[src/rtl/vend_dispense_sched_pkg.sv]
// Shared types and parameter defaults for the vending dispense scheduler.
// Holds the FSM state encoding, the panel identifier and the timing defaults.
package vend_pkg;

  localparam int MOTOR_CYC_DEF = 4;
  localparam int SENSE_TMO_DEF = 15;
  localparam int COIN_GAP_DEF  = 2;
  localparam int CNT_W         = 8;

  typedef enum logic [2:0] {
    IDLE,
    MOTOR,
    SENSE,
    PAYOUT,
    GAP,
    DONE,
    FAULT
  } state_e;

  typedef enum logic {
    PANEL_A = 1'b0,
    PANEL_B = 1'b1
  } panel_e;

endpackage

[src/rtl/vend_dispense_sched_if.sv]
// Panel/dispenser signal bundle between the two vending panels and the scheduler.
// VEND_FAULT_RECOVER_EN adds the fault_clr input.
interface vend_dispense_sched_if;

  logic       req_a;
  logic       req_b;
  logic       vend_a;
  logic       vend_b;
  logic [1:0] chg_a;
  logic [1:0] chg_b;
  logic       bottle_sense;
`ifdef VEND_FAULT_RECOVER_EN
  logic       fault_clr;
`endif
  logic       gnt_a;
  logic       gnt_b;
  logic       done_a;
  logic       done_b;
  logic       motor;
  logic       coin_pulse;
  logic       fault;

  modport master (
`ifdef VEND_FAULT_RECOVER_EN
    output fault_clr,
`endif
    output req_a, req_b, vend_a, vend_b, chg_a, chg_b, bottle_sense,
    input  gnt_a, gnt_b, done_a, done_b, motor, coin_pulse, fault
  );

  modport slave (
`ifdef VEND_FAULT_RECOVER_EN
    input  fault_clr,
`endif
    input  req_a, req_b, vend_a, vend_b, chg_a, chg_b, bottle_sense,
    output gnt_a, gnt_b, done_a, done_b, motor, coin_pulse, fault
  );

endinterface

[src/rtl/vend_dispense_sched_rr_arb.sv]
// Two-way round-robin pick between panel A and panel B.
// When both request, the panel that was not served last wins.
module vend_rr_arb
  import vend_pkg::*;
(
  input  logic   req_a,
  input  logic   req_b,
  input  panel_e last,
  output panel_e sel,
  output logic   valid
);

  always_comb begin
    valid = req_a | req_b;
    if (req_a && req_b) begin
      sel = (last == PANEL_A) ? PANEL_B : PANEL_A;
    end else if (req_a) begin
      sel = PANEL_A;
    end else begin
      sel = PANEL_B;
    end
  end

endmodule

[src/rtl/vend_dispense_sched.sv]
// Shared dispenser/change-hopper scheduler for two vending panels.
// Define VEND_FAULT_RECOVER_EN to allow leaving FAULT through fault_clr.
module vend_dispense_sched
  import vend_pkg::*;
#(
  parameter int MOTOR_CYC = MOTOR_CYC_DEF,
  parameter int SENSE_TMO = SENSE_TMO_DEF,
  parameter int COIN_GAP  = COIN_GAP_DEF
) (
  input logic                  clk,
  input logic                  rst,
  vend_dispense_sched_if.slave bus
);

  state_e           state_q;
  panel_e           owner_q;
  panel_e           last_q;
  logic             vend_q;
  logic [1:0]       chg_q;
  logic [CNT_W-1:0] cnt_q;
  logic             gnt_a_q, gnt_b_q;
  logic             done_a_q, done_b_q;
  logic             motor_q, coin_q, fault_q;

  panel_e     arb_sel;
  logic       arb_valid;
  logic       sel_vend;
  logic [1:0] sel_chg;

  vend_rr_arb u_arb (
    .req_a (bus.req_a),
    .req_b (bus.req_b),
    .last  (last_q),
    .sel   (arb_sel),
    .valid (arb_valid)
  );

  assign sel_vend = (arb_sel == PANEL_A) ? bus.vend_a : bus.vend_b;
  assign sel_chg  = (arb_sel == PANEL_A) ? bus.chg_a  : bus.chg_b;

  // Outputs are registered for the state being entered, so they line up with it.
  always_ff @(posedge clk) begin
    if (rst) begin
      state_q  <= IDLE;
      owner_q  <= PANEL_A;
      last_q   <= PANEL_B;
      vend_q   <= 1'b0;
      chg_q    <= 2'd0;
      cnt_q    <= '0;
      gnt_a_q  <= 1'b0;
      gnt_b_q  <= 1'b0;
      done_a_q <= 1'b0;
      done_b_q <= 1'b0;
      motor_q  <= 1'b0;
      coin_q   <= 1'b0;
      fault_q  <= 1'b0;
    end else begin
      motor_q  <= 1'b0;
      coin_q   <= 1'b0;
      done_a_q <= 1'b0;
      done_b_q <= 1'b0;
      fault_q  <= 1'b0;
      case (state_q)
        IDLE: begin
          if (arb_valid) begin
            owner_q <= arb_sel;
            vend_q  <= sel_vend;
            chg_q   <= sel_chg;
            gnt_a_q <= (arb_sel == PANEL_A);
            gnt_b_q <= (arb_sel == PANEL_B);
            if (sel_vend) begin
              state_q <= MOTOR;
              motor_q <= 1'b1;
              cnt_q   <= CNT_W'(MOTOR_CYC - 1);
            end else if (sel_chg != 2'd0) begin
              state_q <= PAYOUT;
              coin_q  <= 1'b1;
            end else begin
              state_q  <= DONE;
              done_a_q <= (arb_sel == PANEL_A);
              done_b_q <= (arb_sel == PANEL_B);
            end
          end
        end
        MOTOR: begin
          if (cnt_q == '0) begin
            state_q <= SENSE;
            cnt_q   <= CNT_W'(SENSE_TMO - 1);
          end else begin
            cnt_q   <= cnt_q - CNT_W'(1);
            motor_q <= vend_q;
          end
        end
        SENSE: begin
          // A drop seen in the last allowed cycle still beats the timeout.
          if (bus.bottle_sense) begin
            if (chg_q != 2'd0) begin
              state_q <= PAYOUT;
              coin_q  <= 1'b1;
            end else begin
              state_q  <= DONE;
              done_a_q <= (owner_q == PANEL_A);
              done_b_q <= (owner_q == PANEL_B);
            end
          end else if (cnt_q == '0) begin
            state_q <= FAULT;
            fault_q <= 1'b1;
            gnt_a_q <= 1'b0;
            gnt_b_q <= 1'b0;
          end else begin
            cnt_q <= cnt_q - CNT_W'(1);
          end
        end
        PAYOUT: begin
          chg_q   <= chg_q - 2'd1;
          cnt_q   <= CNT_W'(COIN_GAP - 1);
          state_q <= GAP;
        end
        GAP: begin
          if (cnt_q == '0) begin
            if (chg_q != 2'd0) begin
              state_q <= PAYOUT;
              coin_q  <= 1'b1;
            end else begin
              state_q  <= DONE;
              done_a_q <= (owner_q == PANEL_A);
              done_b_q <= (owner_q == PANEL_B);
            end
          end else begin
            cnt_q <= cnt_q - CNT_W'(1);
          end
        end
        DONE: begin
          state_q <= IDLE;
          last_q  <= owner_q;
          gnt_a_q <= 1'b0;
          gnt_b_q <= 1'b0;
        end
        FAULT: begin
`ifdef VEND_FAULT_RECOVER_EN
          if (bus.fault_clr) begin
            state_q <= IDLE;
            last_q  <= owner_q;
          end else begin
            fault_q <= 1'b1;
          end
`else
          fault_q <= 1'b1;
`endif
        end
        default: state_q <= IDLE;
      endcase
    end
  end

  assign bus.gnt_a      = gnt_a_q;
  assign bus.gnt_b      = gnt_b_q;
  assign bus.done_a     = done_a_q;
  assign bus.done_b     = done_b_q;
  assign bus.motor      = motor_q;
  assign bus.coin_pulse = coin_q;
  assign bus.fault      = fault_q;

endmodule

[src/flat_wrapper.sv]
// flat-port wrapper written by rule: the top's interface ports become plain ports
module vend_dispense_sched_flat import vend_pkg::*;
#(
  parameter int MOTOR_CYC = MOTOR_CYC_DEF,
  parameter int SENSE_TMO = SENSE_TMO_DEF,
  parameter int COIN_GAP  = COIN_GAP_DEF
)
  (clk, rst, bus_req_a, bus_req_b, bus_vend_a, bus_vend_b, bus_chg_a, bus_chg_b, bus_bottle_sense, bus_gnt_a, bus_gnt_b, bus_done_a, bus_done_b, bus_motor, bus_coin_pulse, bus_fault);
  vend_dispense_sched_if bus_i ();
  input logic clk;
  input logic rst;
  input wire logic [$bits(bus_i.req_a)-1:0] bus_req_a;
  input wire logic [$bits(bus_i.req_b)-1:0] bus_req_b;
  input wire logic [$bits(bus_i.vend_a)-1:0] bus_vend_a;
  input wire logic [$bits(bus_i.vend_b)-1:0] bus_vend_b;
  input wire logic [$bits(bus_i.chg_a)-1:0] bus_chg_a;
  input wire logic [$bits(bus_i.chg_b)-1:0] bus_chg_b;
  input wire logic [$bits(bus_i.bottle_sense)-1:0] bus_bottle_sense;
  output wire logic [$bits(bus_i.gnt_a)-1:0] bus_gnt_a;
  output wire logic [$bits(bus_i.gnt_b)-1:0] bus_gnt_b;
  output wire logic [$bits(bus_i.done_a)-1:0] bus_done_a;
  output wire logic [$bits(bus_i.done_b)-1:0] bus_done_b;
  output wire logic [$bits(bus_i.motor)-1:0] bus_motor;
  output wire logic [$bits(bus_i.coin_pulse)-1:0] bus_coin_pulse;
  output wire logic [$bits(bus_i.fault)-1:0] bus_fault;
  assign bus_i.req_a = bus_req_a;
  assign bus_i.req_b = bus_req_b;
  assign bus_i.vend_a = bus_vend_a;
  assign bus_i.vend_b = bus_vend_b;
  assign bus_i.chg_a = bus_chg_a;
  assign bus_i.chg_b = bus_chg_b;
  assign bus_i.bottle_sense = bus_bottle_sense;
  assign bus_gnt_a = bus_i.gnt_a;
  assign bus_gnt_b = bus_i.gnt_b;
  assign bus_done_a = bus_i.done_a;
  assign bus_done_b = bus_i.done_b;
  assign bus_motor = bus_i.motor;
  assign bus_coin_pulse = bus_i.coin_pulse;
  assign bus_fault = bus_i.fault;
  vend_dispense_sched #(.MOTOR_CYC(MOTOR_CYC), .SENSE_TMO(SENSE_TMO), .COIN_GAP(COIN_GAP)) u_core (.clk(clk), .rst(rst), .bus(bus_i));
endmodule
[config.mk]
export PLATFORM = asap7
export DESIGN_NAME = vend_dispense_sched_flat
export DESIGN_NICKNAME = d
export VERILOG_FILES = /design/src/rtl/vend_dispense_sched_pkg.sv /design/src/rtl/vend_dispense_sched_if.sv /design/src/rtl/vend_dispense_sched_rr_arb.sv /design/src/rtl/vend_dispense_sched.sv /design/src/flat_wrapper.sv
export SDC_FILE = /design/constraint.sdc
export NUM_CORES = 1
export LEC_CHECK = 0
export ABC_CLOCK_PERIOD_IN_PS = 386
export BUFFER_PORTS_ARGS = -buffer_cell BUFx2_ASAP7_75t_R
export CAP_MARGIN = 25
export CORE_AREA = 1 1 10.3 10.5
export CORNER = TC
export CTS_CLUSTER_DIAMETER = 40
export DETAILED_ROUTE_END_ITERATION = 7
export DIE_AREA = 0 0 11.3 11.5
export PLACE_DENSITY = 0.53
export SLEW_MARGIN = 20
export SYNTH_ARGS = -nofsm -noshare
export SYNTH_HDL_FRONTEND = slang
export SYNTH_SLANG_ARGS = --single-unit
[constraint.sdc]
# times in ps, capacitances in fF
create_clock -name clk -period 386 [get_ports clk]
set_input_delay 115.8 -clock clk [delete_from_list [all_inputs] [get_ports clk]]
set_output_delay 115.8 -clock clk [all_outputs]
set_load 5 [all_outputs]
After elaboration in Yosys (flattened, before gate mapping)
Cells that the tools add are included.

Bits in registers: 23. Logic and storage cells: 101.

Add/sub/neg operators: 2. Equal/unequal tests: 13. Multiplexer cells: 56. Bitwise operators: 4. Reduce and logical (&&, ||, !) cells: 13.

Operators with widths (count): 2-to-1 mux 8 bit (5); case mux 8 bit (5 select lines) (1); 2-to-1 mux 1 bit (31); 2-to-1 mux 3 bit (8); case mux 3 bit (6 select lines) (1); case mux 1 bit (3 select lines) (5); inequality test 2 x 1 -> 1 bit (second input constant) (5); equality test 3 bit (second input constant) (3); zero test 8 bit (1); AND reduction 4 bit (2); subtractor 8 x 1 -> 8 bit (second input constant) (1); equality test 3 x 2 -> 1 bit (second input constant) (2); nonzero test 2 bit (3); AND reduction 5 bit (1); nonzero test 5 bit (1); 2-to-1 mux 2 bit (2); case mux 1 bit (2 select lines) (2); case mux 2 bit (2 select lines) (1); AND reduction 2 bit (2); equality test 3 x 1 -> 1 bit (second input constant) (1); zero test 3 bit (1); inequality test 3 x 2 -> 1 bit (second input constant) (1); NOT 1 bit (3); nonzero test 3 bit (1); other kinds (4) (4).

Depth between registers and ports, before layout
Gate-level depths: netlist (run 1).

Word-level depth: 8. Depth in mapped cells: 8. Mapped depth without buffers: 6.

Cells and area by module
A second synthesis (run 1) with hierarchy kept.

Cells, all modules: 181. Area, all modules: 21.783 um^2.

Modules (own cells, without submodules): vend_dispense_sched (times used 1, cells each 178, area each 21.520 um^2); vend_rr_arb (times used 1, cells each 3, area each 0.262 um^2).

Worst setup path after synthesis (run 1)
Ideal clock, no wire load.

Path kind: input -> register. Start point: in bus_req_b. End point: reg u_core.cnt_q[3]. Library setup time: 6.8 ps. Data arrival time: 311.3 ps. Setup slack: 67.9 ps. Cell stages on the path: 7. Cell sequence: NAND2x2 > NAND2x1 > OA211x2 > OR3x1 > BUFx6f > AO21x1 > AO33x2.

Word-level cells in the longest chain between the ends: 5.

Ends and longest elaborated chain: start: declaration (line flat_wrapper.sv:13) `input wire logic [$bits(bus_i.req_b)-1:0] bus_req_b;`; logical AND 1 bit (line vend_dispense_sched_rr_arb.sv:15) `if (req_a && req_b) begin`; 2-to-1 mux 1 bit (line vend_dispense_sched_rr_arb.sv:15); 2-to-1 mux 1 bit (line vend_dispense_sched.sv:38) `assign sel_vend = (arb_sel == PANEL_A) ? bus.vend_a : bus.vend_b;`; inequality test 2 x 1 -> 1 bit (no source line); AND reduction 4 bit (no source line) *; end signal: assignment (line vend_dispense_sched.sv:74) `cnt_q <= CNT_W'(MOTOR_CYC - 1);`; end signal: assignment (line vend_dispense_sched.sv:88) `cnt_q <= CNT_W'(SENSE_TMO - 1);`; end signal: assignment (line vend_dispense_sched.sv:90) `cnt_q <= cnt_q - CNT_W'(1);`; end: declaration (line vend_dispense_sched.sv:20) `logic [CNT_W-1:0] cnt_q;`.

Every way passes the cells marked *; elsewhere a longest branch is shown, timed or not. A chain may end at the register's enable or synchronous reset.

Final worst setup path (run 1)
Start point: reg u_core.cnt_q[1]. End point: reg u_core.cnt_q[3].

Word-level cells in the longest chain between the ends: 4.

Ends and longest elaborated chain: subtractor 8 x 1 -> 8 bit / zero test 8 bit (equally long branches); 2-to-1 mux 8 bit (line vend_dispense_sched.sv:105, vend_dispense_sched.sv:120); 2-to-1 mux 8 bit (line vend_dispense_sched.sv:96) `if (bus.bottle_sense) begin`; case mux 8 bit (5 select lines) * (line vend_dispense_sched.sv:63) `case (state_q)`.

Every way passes the cells marked *; elsewhere a longest branch is shown, timed or not. The select of a mux whose other input is x is not followed.

==> results of run 1 <==
## cells in the final DEF, fill, tap and decap left out, types with 2 or more instances in the layout
master    count
INVx1        27
DFFHQNx1     23
BUFx2        20
AO21x1       16
OA21x2       13
NAND2x1      12
AND3x1       11
AND2x2        9
NOR2x1        9
OA211x2       8
OR2x2         6
AO32x1        5
AND4x1        4
OR3x1         4
AOI21x1       4
BUFx3         4
OR4x1         3
AO32x2        3
AND4x2        2
NAND2x2       2
OAI21x1       2
AND3x2        2
AOI221x1      2
## cell type report
cell class / count / share of cell area (%)
multi-input combinational: 126 / 52.2
timing repair buffer: 21 / 6.36
tap: 68 / 7.94
inverter: 28 / 4.96
clock buffer: 4 / 1.69
sequential: 23 / 26.9
## routing by layer
| layer | GRT usage, % | wire length, µm | up-vias | share of wire [%] |
|---|---|---|---|---|
| M7 | 0 | 0 | - | 0 |
| M6 | 0 | 0 | 0 | 0 |
| M4 | 1.55 | 34 | 7 | 7.7 |
| M2 | 10.2 | 191 | 897 | 43 |
| M5 | 0.506 | 4 | 0 | 0.90 |
| M1 | - | - | 688 | - |
| M3 | 8.06 | 212 | 70 | 48 |
## registers in the layout, summed over array words and instances (netlist names)
| name | flops |
|---|---|
| u_core.bus.coin_pulse | 1 |
| u_core.bus.done_b | 1 |
| u_core.bus.fault | 1 |
| u_core.cnt_q | 8 |
| u_core.state_q | 3 |
| u_core.vend_q | 1 |
| u_core.owner_q | 1 |
| u_core.bus.done_a | 1 |
| u_core.bus.gnt_a | 1 |
| u_core.chg_q | 2 |
| u_core.last_q | 1 |
| u_core.bus.motor | 1 |
| u_core.bus.gnt_b | 1 |
## where the power goes
| part | leakage [nW] | switching (mW) | internal (mW) | total, mW |
|---|---|---|---|---|
| clock | 0.512 | 0.0227 | 0.0189 | 0.0416 |
| combinational | 14.5 | 0.138 | 0.130 | 0.268 |
| sequential | 5.12 | 0.0262 | 0.107 | 0.133 |
## per-stage QoR
stage | hold slack [ps] | setup slack, ps | utilization, % | cell area [µm²]
6_report | 53.1 | 66.0 | 29.5 | 25.0
5_1_grt | 55.9 | 56.7 | 29.5 | 25.0
4_1_cts | 53.4 | 67.7 | 29.5 | 25.0
3_5_place_dp | 54.3 | 26.9 | 29.0 | 24.6
3_3_place_gp | 53.4 | 28.6 | 29.0 | 24.6
2_1_floorplan | 51.6 | 67.9 | - | 21.7
## final timing paths
path / startpoint / endpoint / slack, ps / depth (start not counted)
max: u_core.cnt_q[1]$_SDFFE_PP0P_ / u_core.cnt_q[3]$_SDFFE_PP0P_ / 66 / 6
min: u_core.cnt_q[7]$_SDFFE_PP0P_ / u_core.cnt_q[7]$_SDFFE_PP0P_ / 53 / 1
max reg2reg: u_core.cnt_q[1]$_SDFFE_PP0P_ / u_core.cnt_q[3]$_SDFFE_PP0P_ / 66 / 6
min reg2reg: u_core.cnt_q[7]$_SDFFE_PP0P_ / u_core.cnt_q[7]$_SDFFE_PP0P_ / 53 / 1
## logic make-up (layout without fill, tap and decap cells)
group | after synthesis | after routing
and+or+nand+nor | 70 | 70
AOI/OAI and AO/OA | 56 | 56
buffers and inverters | 35 | 53
DFF | 23 | 23
## worst reg2reg max path: stages, from the launching register on
cell	delay, ps
DFFHQNx1	78
AND5x2	55
AND4x2	49
OA21x2	29
OR3x1	42
AO21x1	27
AO33x2	29
==> impl_results.md, run 1 <==
* Skew-Pair Late Insertion Delay at about 50 ps
* H-tree depth at 1
* Max_slew headroom at 67.3%
* Antenna diodes at 0
* I/O Buffers at 17
* Net count after synthesis at 195
* Simple-gate share of the synthesized area at approximately a third
* Gp weighted congestion at around 0.56
* Maximum clock path buffer count at 2
* Unrepaired setup endpoints after global routing: no
* Fill count at roughly 420
* Vias in the first global route at approximately 1500
* Register area share after synthesis at a little under a third
* Area leader, netlist: DFFHQNx1
* Core Area at roughly 85 µm²
* Die H at 11.5 µm
* Synth Area per Inst at between 0.1 and 0.15 µm²
* Setup_tns at 0 ps
* Xor and xnor fraction of the mapped netlist area at 0%
* Synth top area share at a little under a third
* Worst Max-Slew Pin Slew at 105 ps
* DIE AREA at about 130 µm²
* Crit path DAT at approximately 360 ps
* Kind of critical path: reg2reg
* Initial core utilization at between 20% and 30%
* WL final at 442 µm
* Top Ports at 18
* Clock Tree Root: BUFx2
* Setup Buffers After CTS at 0
* Tot Pwr at between 0.4 and 0.5 mW
* Category of the worst setup path launch point: flip-flop
* Adder-Cell Fraction of Synth Area at 0%
* Max Clk Rate at around 3100 MHz
* Pwr/cell area at 17700 nW/µm²
* Final period util at a little over 80%
* Crit path max-delay cell type: DFFHQNx1
* Crit path time final at about 320 ps
* Drt drc at 0
* Worst stage delay on the critical path at around 80 ps
* Outcome: completed
* Num rows at 34
* Reg area at roughly 6.7 µm²
* # resized after CTS at 0
* Pre-Repair DR Iteration Count at 3
* Delay-heaviest family, CP: simple AND/OR/NAND/NOR gates
* Top cells by count, synth: INVx1, DFFHQNx1, AO21x1, OA21x2, NAND2x1
* HP Class: reg2reg
* Fin. Hold Viols at 0
* Total track usage at around 4.2%
* Worst Path Buf+Inv at 0
* Wire per inst at roughly 1.6 µm
* Layout cell share with drive strength beyond 1 at between 30% and 40%
* Final Slew Violations at 0
* # placed instances at ~270
* Nets at between 200 and 250
* Primary FF master, synth: DFFHQNx1
* Gr ovfl total at 0
* ANT nets after route at 0
* Clock sink total at 23
* Peak supply drop at around 3.2 mV
* First-pass GRT wire length at ~700 µm
* P_leak at 20.1 nW
* Yosys reg bits at 23
* Area of the multi-input gates at roughly 13 µm²
* Final setup skew at roughly 4.5 ps
* Area contributors post-synth: DFFHQNx1, AO21x1, OA21x2
* Max-capacitance violation count at 0
* Cell breakdown of the critical path: AND5x2, AND4x2, OA21x2, OR3x1, AO21x1, AO33x2
* YS warnings at 1
* Hold Buf Count CTS at 0
* Area grow syn2layout at 15.4%
* CP endpoint kind: flip-flop
* Non-Filler Instances at 270
* Final setup vio count at 0
* Hpwl dp at ~330 µm
* Count leader, synth: INVx1
* Chip Width at 11.3 µm
* CTS tree: done
* Async set-reset flop share out of synthesis at 0%
* Crit Path Max Fanout at 8
* Netlist cell types at 34
* Main combinational cell family by area after synthesis: simple AND/OR/NAND/NOR gates
* Mapped cell area at 21.7 µm²
* CTS buffer count at 3
* Reg clk slew, reported paths at ~42 ps
* CP required at 424 ps
* Largest net degree at the start of global routing at 17
* Vias at 1662
* Mapped Cells at between 150 and 200
* DRT iter0 DRCs at 33
* Post-synthesis compound-gate area fraction at ~29%
* Via/cell ratio at about 6
Note: power is estimated with default switching activity, not from simulation.
==> run 2, diff against run 1 <==
- ABC_CLOCK_PERIOD_IN_PS: 386 -> 280
- PLACE_DENSITY: 0.53 -> 0.54
- clock period: 386 -> 280 ps (I/O delays scaled with it)
==> run 2 against run 1 <==
Compared with the run above:
- setup slack lost 62 ps
- maximum frequency grew 16%
- critical endpoint is now u_core.state_q[1]$_SDFFE_PP0P_
- register-to-register slack lost 62 ps
- largest cell class unchanged
==> impl_results.md, run 2 (synthesized netlist as in run 1, its figures left out) <==
* Top flop regs: u_core.cnt_q x8, u_core.state_q x3, u_core.chg_q x2
* ANT nets after route at 0
* Setup WS pre-CTS at -32.9 ps
* Gp weighted congestion at around 0.59
* Crit Path Max Fanout at 4
* Drt drc at 0
* WL final at 464 µm
* Initial core utilization at roughly a quarter
* Fin area at ~27 µm²
* Total track usage at roughly 4.4%
* WL M3 at about 230 µm
* I/O Buffers at 17
* CP required at 331 ps
* Antenna diodes at 0
* WL M4 at 37 µm
* Pwr/cell area at 24700 nW/µm²
* H-tree depth at 1
* M2 WL at between 150 and 200 µm
* P_leak at about 23 nW
* Vias at between 1500 and 2000
* Kind of critical path: reg2reg
* Tot Pwr at around 0.67 mW
* Top Ports at 18
* Layout cell share with drive strength beyond 1 at around 44%
* Vias in the first global route at 1637
* Unrepaired setup endpoints after global routing: yes
* Max_slew headroom at 77.2%
* Final setup skew at roughly 4 ps
* Final setup vio count at 0
* Chip Width at between 10 and 15 µm
* Outcome: completed
* Nets at about 240
* Cell Area, Placed at between 20 and 30 µm²
* CP endpoint kind: flip-flop
* CTS buffer count at 3
* Max FFs per register at 8
* Gr ovfl total at 0
* Num rows at 34
* Skew-Pair Late Insertion Delay at approximately 50 ps
* Crit path DAT at 327 ps
* Pre-Repair DR Iteration Count at 4
* Clock sink total at 23
* Max-capacitance violation count at 0
* Largest net degree at the start of global routing at 13
* Reg clk slew, reported paths at between 30 and 40 ps
* Final Slew Violations at 0
* Via/cell ratio at between 6 and 7
* Worst Max-Slew Pin Slew at 73.1 ps
* Wire per inst at about 1.6 µm
* Fin. Hold Viols at 0
* Max Clk Rate at ~3600 MHz
* Crit path time final at 276 ps
* Area grow syn2layout at 25.5%
* DIE AREA at about 130 µm²
* Setup_tns at 0 ps
* Peak supply drop at 3.56 mV
* Hpwl dp at between 300 and 400 µm
* First-pass GRT wire length at roughly 750 µm
* Maximum clock path buffer count at 2
* Clock Tree Root: BUFx2
* CTS tree: done
* Core Area at 84.8 µm²
* Most frequent cells in the layout: INVx1, BUFx3, DFFHQNx1, BUFx2, AO21x1
* Final period util at a little over nine tenths
* Final WS setup at around 4.5 ps
* DRT iter0 DRCs at 18
* Die H at roughly 12 µm
* Category of the worst setup path launch point: flip-flop
* HP Class: reg2reg
* Top reg by flops: u_core.cnt_q
-- run 2: cell types whose count changed in the layout (fill, tap and decap cells not counted) --
cell | previous run | this run
BUFx2 | 20 | 21
BUFx10 | 1 | 0
BUFx6f | 0 | 2
OR3x2 | 1 | 2
BUFx3 | 4 | 27
OR3x1 | 4 | 3
-- run 2: power by group --
group / total, mW / internal (mW) / switching (mW)
sequential: 0.168 / 0.147 / 0.0217
combinational: 0.457 / 0.239 / 0.219
clock: 0.0448 / 0.0146 / 0.0302
-- run 2: worst max-delay path, cell delays in order (launching register included) --
cell and delay, ps:
DFFHQNx1 64, AND5x2 45, AND4x2 42, BUFx3 21, INVx2 7, OA21x2 19
OR5x1 43, OA211x2 36
-- run 2: final timing paths --
path,startpoint,endpoint,slack [ps],depth (start not counted)
max reg2reg,u_core.cnt_q[3]$_SDFFE_PP0P_,u_core.state_q[1]$_SDFFE_PP0P_,4,7
min reg2reg,u_core.cnt_q[7]$_SDFFE_PP0P_,u_core.cnt_q[7]$_SDFFE_PP0P_,53,1
min,u_core.cnt_q[7]$_SDFFE_PP0P_,u_core.cnt_q[7]$_SDFFE_PP0P_,53,1
max,u_core.cnt_q[3]$_SDFFE_PP0P_,u_core.state_q[1]$_SDFFE_PP0P_,4,7
-- run 2: metrics by stage --
| stage | hold WS, ps | util, % | cells |
|---|---|---|---|
| 2_1_floorplan | 52.3 | - | 184 |
| 3_3_place_gp | 54.0 | 31.6 | 290 |
| 3_5_place_dp | 55.1 | 31.6 | 290 |
| 4_1_cts | 54.3 | 32.0 | 295 |
| 5_1_grt | 56.2 | 32.0 | 295 |
| 6_report | 53.4 | 32.0 | 295 |
-- run 2: layout make-up --
class,instances,area [µm²]
fill,425,57.6
multi-input combinational,126,13.0
sequential,23,6.71
timing repair buffer,46,3.89
tap,68,1.98
inverter,28,1.24
clock buffer,4,0.292
-- run 2: timing repair --
| action | 4_1_cts | 5_1_grt |
|---|---|---|
| endpoints found under the setup margin | 11 | 2 |
| gates resized for setup | 1 | 0 |
| pin swaps | 2 | 2 |
| hold buffers | 0 | 0 |
| setup buffers | 1 | 0 |
-- run 2: per-layer routing --
layer | vias to the layer above | part of all wire [%] | GRT usage, %
M1 | 738 | - | -
M2 | 938 | 40 | 10.3
M3 | 87 | 50 | 8.97
M4 | 12 | 8.0 | 1.36
M5 | 0 | 1.7 | 0.886
M6 | 0 | 0 | 0
M7 | - | 0 | 0
==> run 3, diff against run 2 <==
- CORE_AREA: 1 1 10.3 10.5 -> 1 1 14.1 7.8
- DIE_AREA: 0 0 11.3 11.5 -> 0 0 15.1 8.8
- RECOVER_POWER: unset -> 50
==> run 3 against run 2 <==
Compared with the run above:
- sequential share of layout area decreased by 0.29 points
- combinational power up 4%
- sequential power about the same
- die area increased by 2.3%
- first-iteration DRC count grew 44%
- non-clock buffer count is 5 higher
- hold slack improved by 0.87 ps
- clock skew decreased by 0.87 ps
- power up 9.3%
- register-to-register slack got worse by 2 ps
==> impl_results.md, run 3 (synthesized netlist as in run 1, its figures left out) <==
* Outcome: completed
* WL final at 477 µm
* Setup_tns at 0 ps
* RR Startpoint: u_core.cnt_q[3]$_SDFFE_PP0P_
* Critical Path Source: u_core.cnt_q[3]$_SDFFE_PP0P_
* DIE AREA at between 100 and 150 µm²
* Initial core utilization at about 26%
* HP Class: reg2reg
* CTS tree: done
* Max_slew headroom at 71.5%
* Top Ports at 18
* Reg2reg path depth at 7
* Pwr/cell area at between 20000 and 30000 nW/µm²
* Kind of critical path: reg2reg
* Unrepaired setup endpoints after global routing: yes
* Skew-Pair Late Insertion Delay at 55 ps
* Vias at between 1500 and 2000
* Crit path time final at 277 ps
* CP endpoint kind: flip-flop
* Cell Area, Placed at 26.4 µm²
* Reg clk slew, reported paths at between 20 and 30 ps
* Maximum clock path buffer count at 2
* I/O Buffers at 17
* Tot Pwr at 0.733 mW
* Max Clk Rate at approximately 3600 MHz
* Final setup skew at between 3 and 4 ps
* Gr ovfl total at 0
* Antenna diodes at 0
* Top flop regs: u_core.cnt_q x8, u_core.state_q x3, u_core.chg_q x2
* CTS buffer count at 3
* Max-capacitance violation count at 0
* Fin. Hold Viols at 0
* Worst R2R Setup Slack at around 2.8 ps
* Clock Tree Root: BUFx4
* Die H at a little under 9 µm
* Gp weighted congestion at approximately 0.52
* R2R Path End: u_core.state_q[1]$_SDFFE_PP0P_
* Fin area at 27.5 µm²
* CP required at around 330 ps
* Top reg by flops: u_core.cnt_q
* Largest net degree at the start of global routing at 15
* Final period util at 99.0%
* Crit Path Max Fanout at 3
* Final setup vio count at 0
* Drt drc at 0
* Setup crit end: u_core.state_q[1]$_SDFFE_PP0P_
* Final Slew Violations at 0
* Core Area at between 80 and 90 µm²
* Layout cell share with drive strength beyond 1 at a little under half
* M2 WL at 197 µm
* Clock sink total at 23
* Crit path DAT at approximately 330 ps
* Commonest non-fill, non-tap cell in the layout: BUFx3
* Peak supply drop at 5.10 mV
* Nets at approximately 240
* Num rows at 24
* Via/cell ratio at roughly 6.6
* Area grow syn2layout at 26.9%
* Worst hold slack at between 50 and 60 ps
* Max FFs per register at 8
* ANT nets after route at 0
* H-tree depth at 1
* Wire per inst at 1.70 µm
* Pre-Repair DR Iteration Count at 4
* P_leak at 24.9 nW
* WL M4 at approximately 36 µm
* Most frequent cells in the layout: BUFx3, INVx1, DFFHQNx1, BUFx2, AO21x1
* Hold Buf Count CTS at 0
* Worst Max-Slew Pin Slew at 91.1 ps
* WL M3 at about 230 µm
* First-pass GRT wire length at about 770 µm
* DRT iter0 DRCs at 26
* Total track usage at under 10%
* Hpwl dp at roughly 370 µm
* Category of the worst setup path launch point: flip-flop
* Chip Width at around 15 µm
* Vias in the first global route at approximately 1700
## run 3: cell types whose count changed in the layout (fill, tap and decap cells not counted)
cell	previous run	this run
BUFx3	27	31
BUFx24	0	1
BUFx4	0	3
INVx1	27	26
BUFx2	21	18
INVx3	0	1
## run 3: worst max-delay path: stages, from the launching register on
cell      delay, ps
DFFHQNx1         62
AND5x2           45
AND4x2           40
BUFx6f           21
INVx3             6
OA21x2           18
OR5x1            44
OA211x2          36
## run 3: layer usage
layer	part of all wire, %	vias to the layer above	GRT usage (%)
M5	3.1	0	1.15
M3	48	83	9.22
M2	41	1011	10.0
M6	0	0	0
M4	7.5	13	1.49
M1	-	748	-
M7	0	-	0
## run 3: stage by stage
stage	utilization, %	std cells	setup slack, ps
2_1_floorplan	-	184	-8.45
5_1_grt	32.5	280	-1.94
3_5_place_dp	31.2	273	-33.3
3_3_place_gp	31.2	273	-31.6
6_report	32.5	280	2.79
4_1_cts	32.0	277	1.29
## run 3: power breakdown
group	switching [mW]	total, mW	internal (mW)
Clock	0.0343	0.0892	0.0550
Sequential	0.0233	0.170	0.147
Combinational	0.224	0.473	0.249
Total	0.281	0.733	0.451
## run 3: timing repair
action / in CTS / in global routing
setup buffers: 0 / 3
endpoints found under the setup margin: 0 / 7
resized for setup: 0 / 4
## run 3: worst min path at each step
stage                                             from                           end  cells past startpoint
final                     u_core.cnt_q[7]$_SDFFE_PP0P_  u_core.cnt_q[7]$_SDFFE_PP0P_                      1
after global routing      u_core.cnt_q[7]$_SDFFE_PP0P_  u_core.cnt_q[7]$_SDFFE_PP0P_                      1
after CTS                 u_core.cnt_q[7]$_SDFFE_PP0P_  u_core.cnt_q[7]$_SDFFE_PP0P_                      1
after detailed placement  u_core.cnt_q[7]$_SDFFE_PP0P_  u_core.cnt_q[7]$_SDFFE_PP0P_                      1
after global placement    u_core.cnt_q[7]$_SDFFE_PP0P_  u_core.cnt_q[7]$_SDFFE_PP0P_                      1
after floorplan           u_core.cnt_q[7]$_SDFFE_PP0P_  u_core.cnt_q[7]$_SDFFE_PP0P_                      1
## run 3: cell type report
cell class / instances / area, µm²
timing repair buffer: 51 / 4.32
clock buffer: 4 / 0.744
tap: 48 / 1.40
multi-input combinational: 126 / 13.0
sequential: 23 / 6.71
fill: 402 / 57.2
inverter: 28 / 1.27
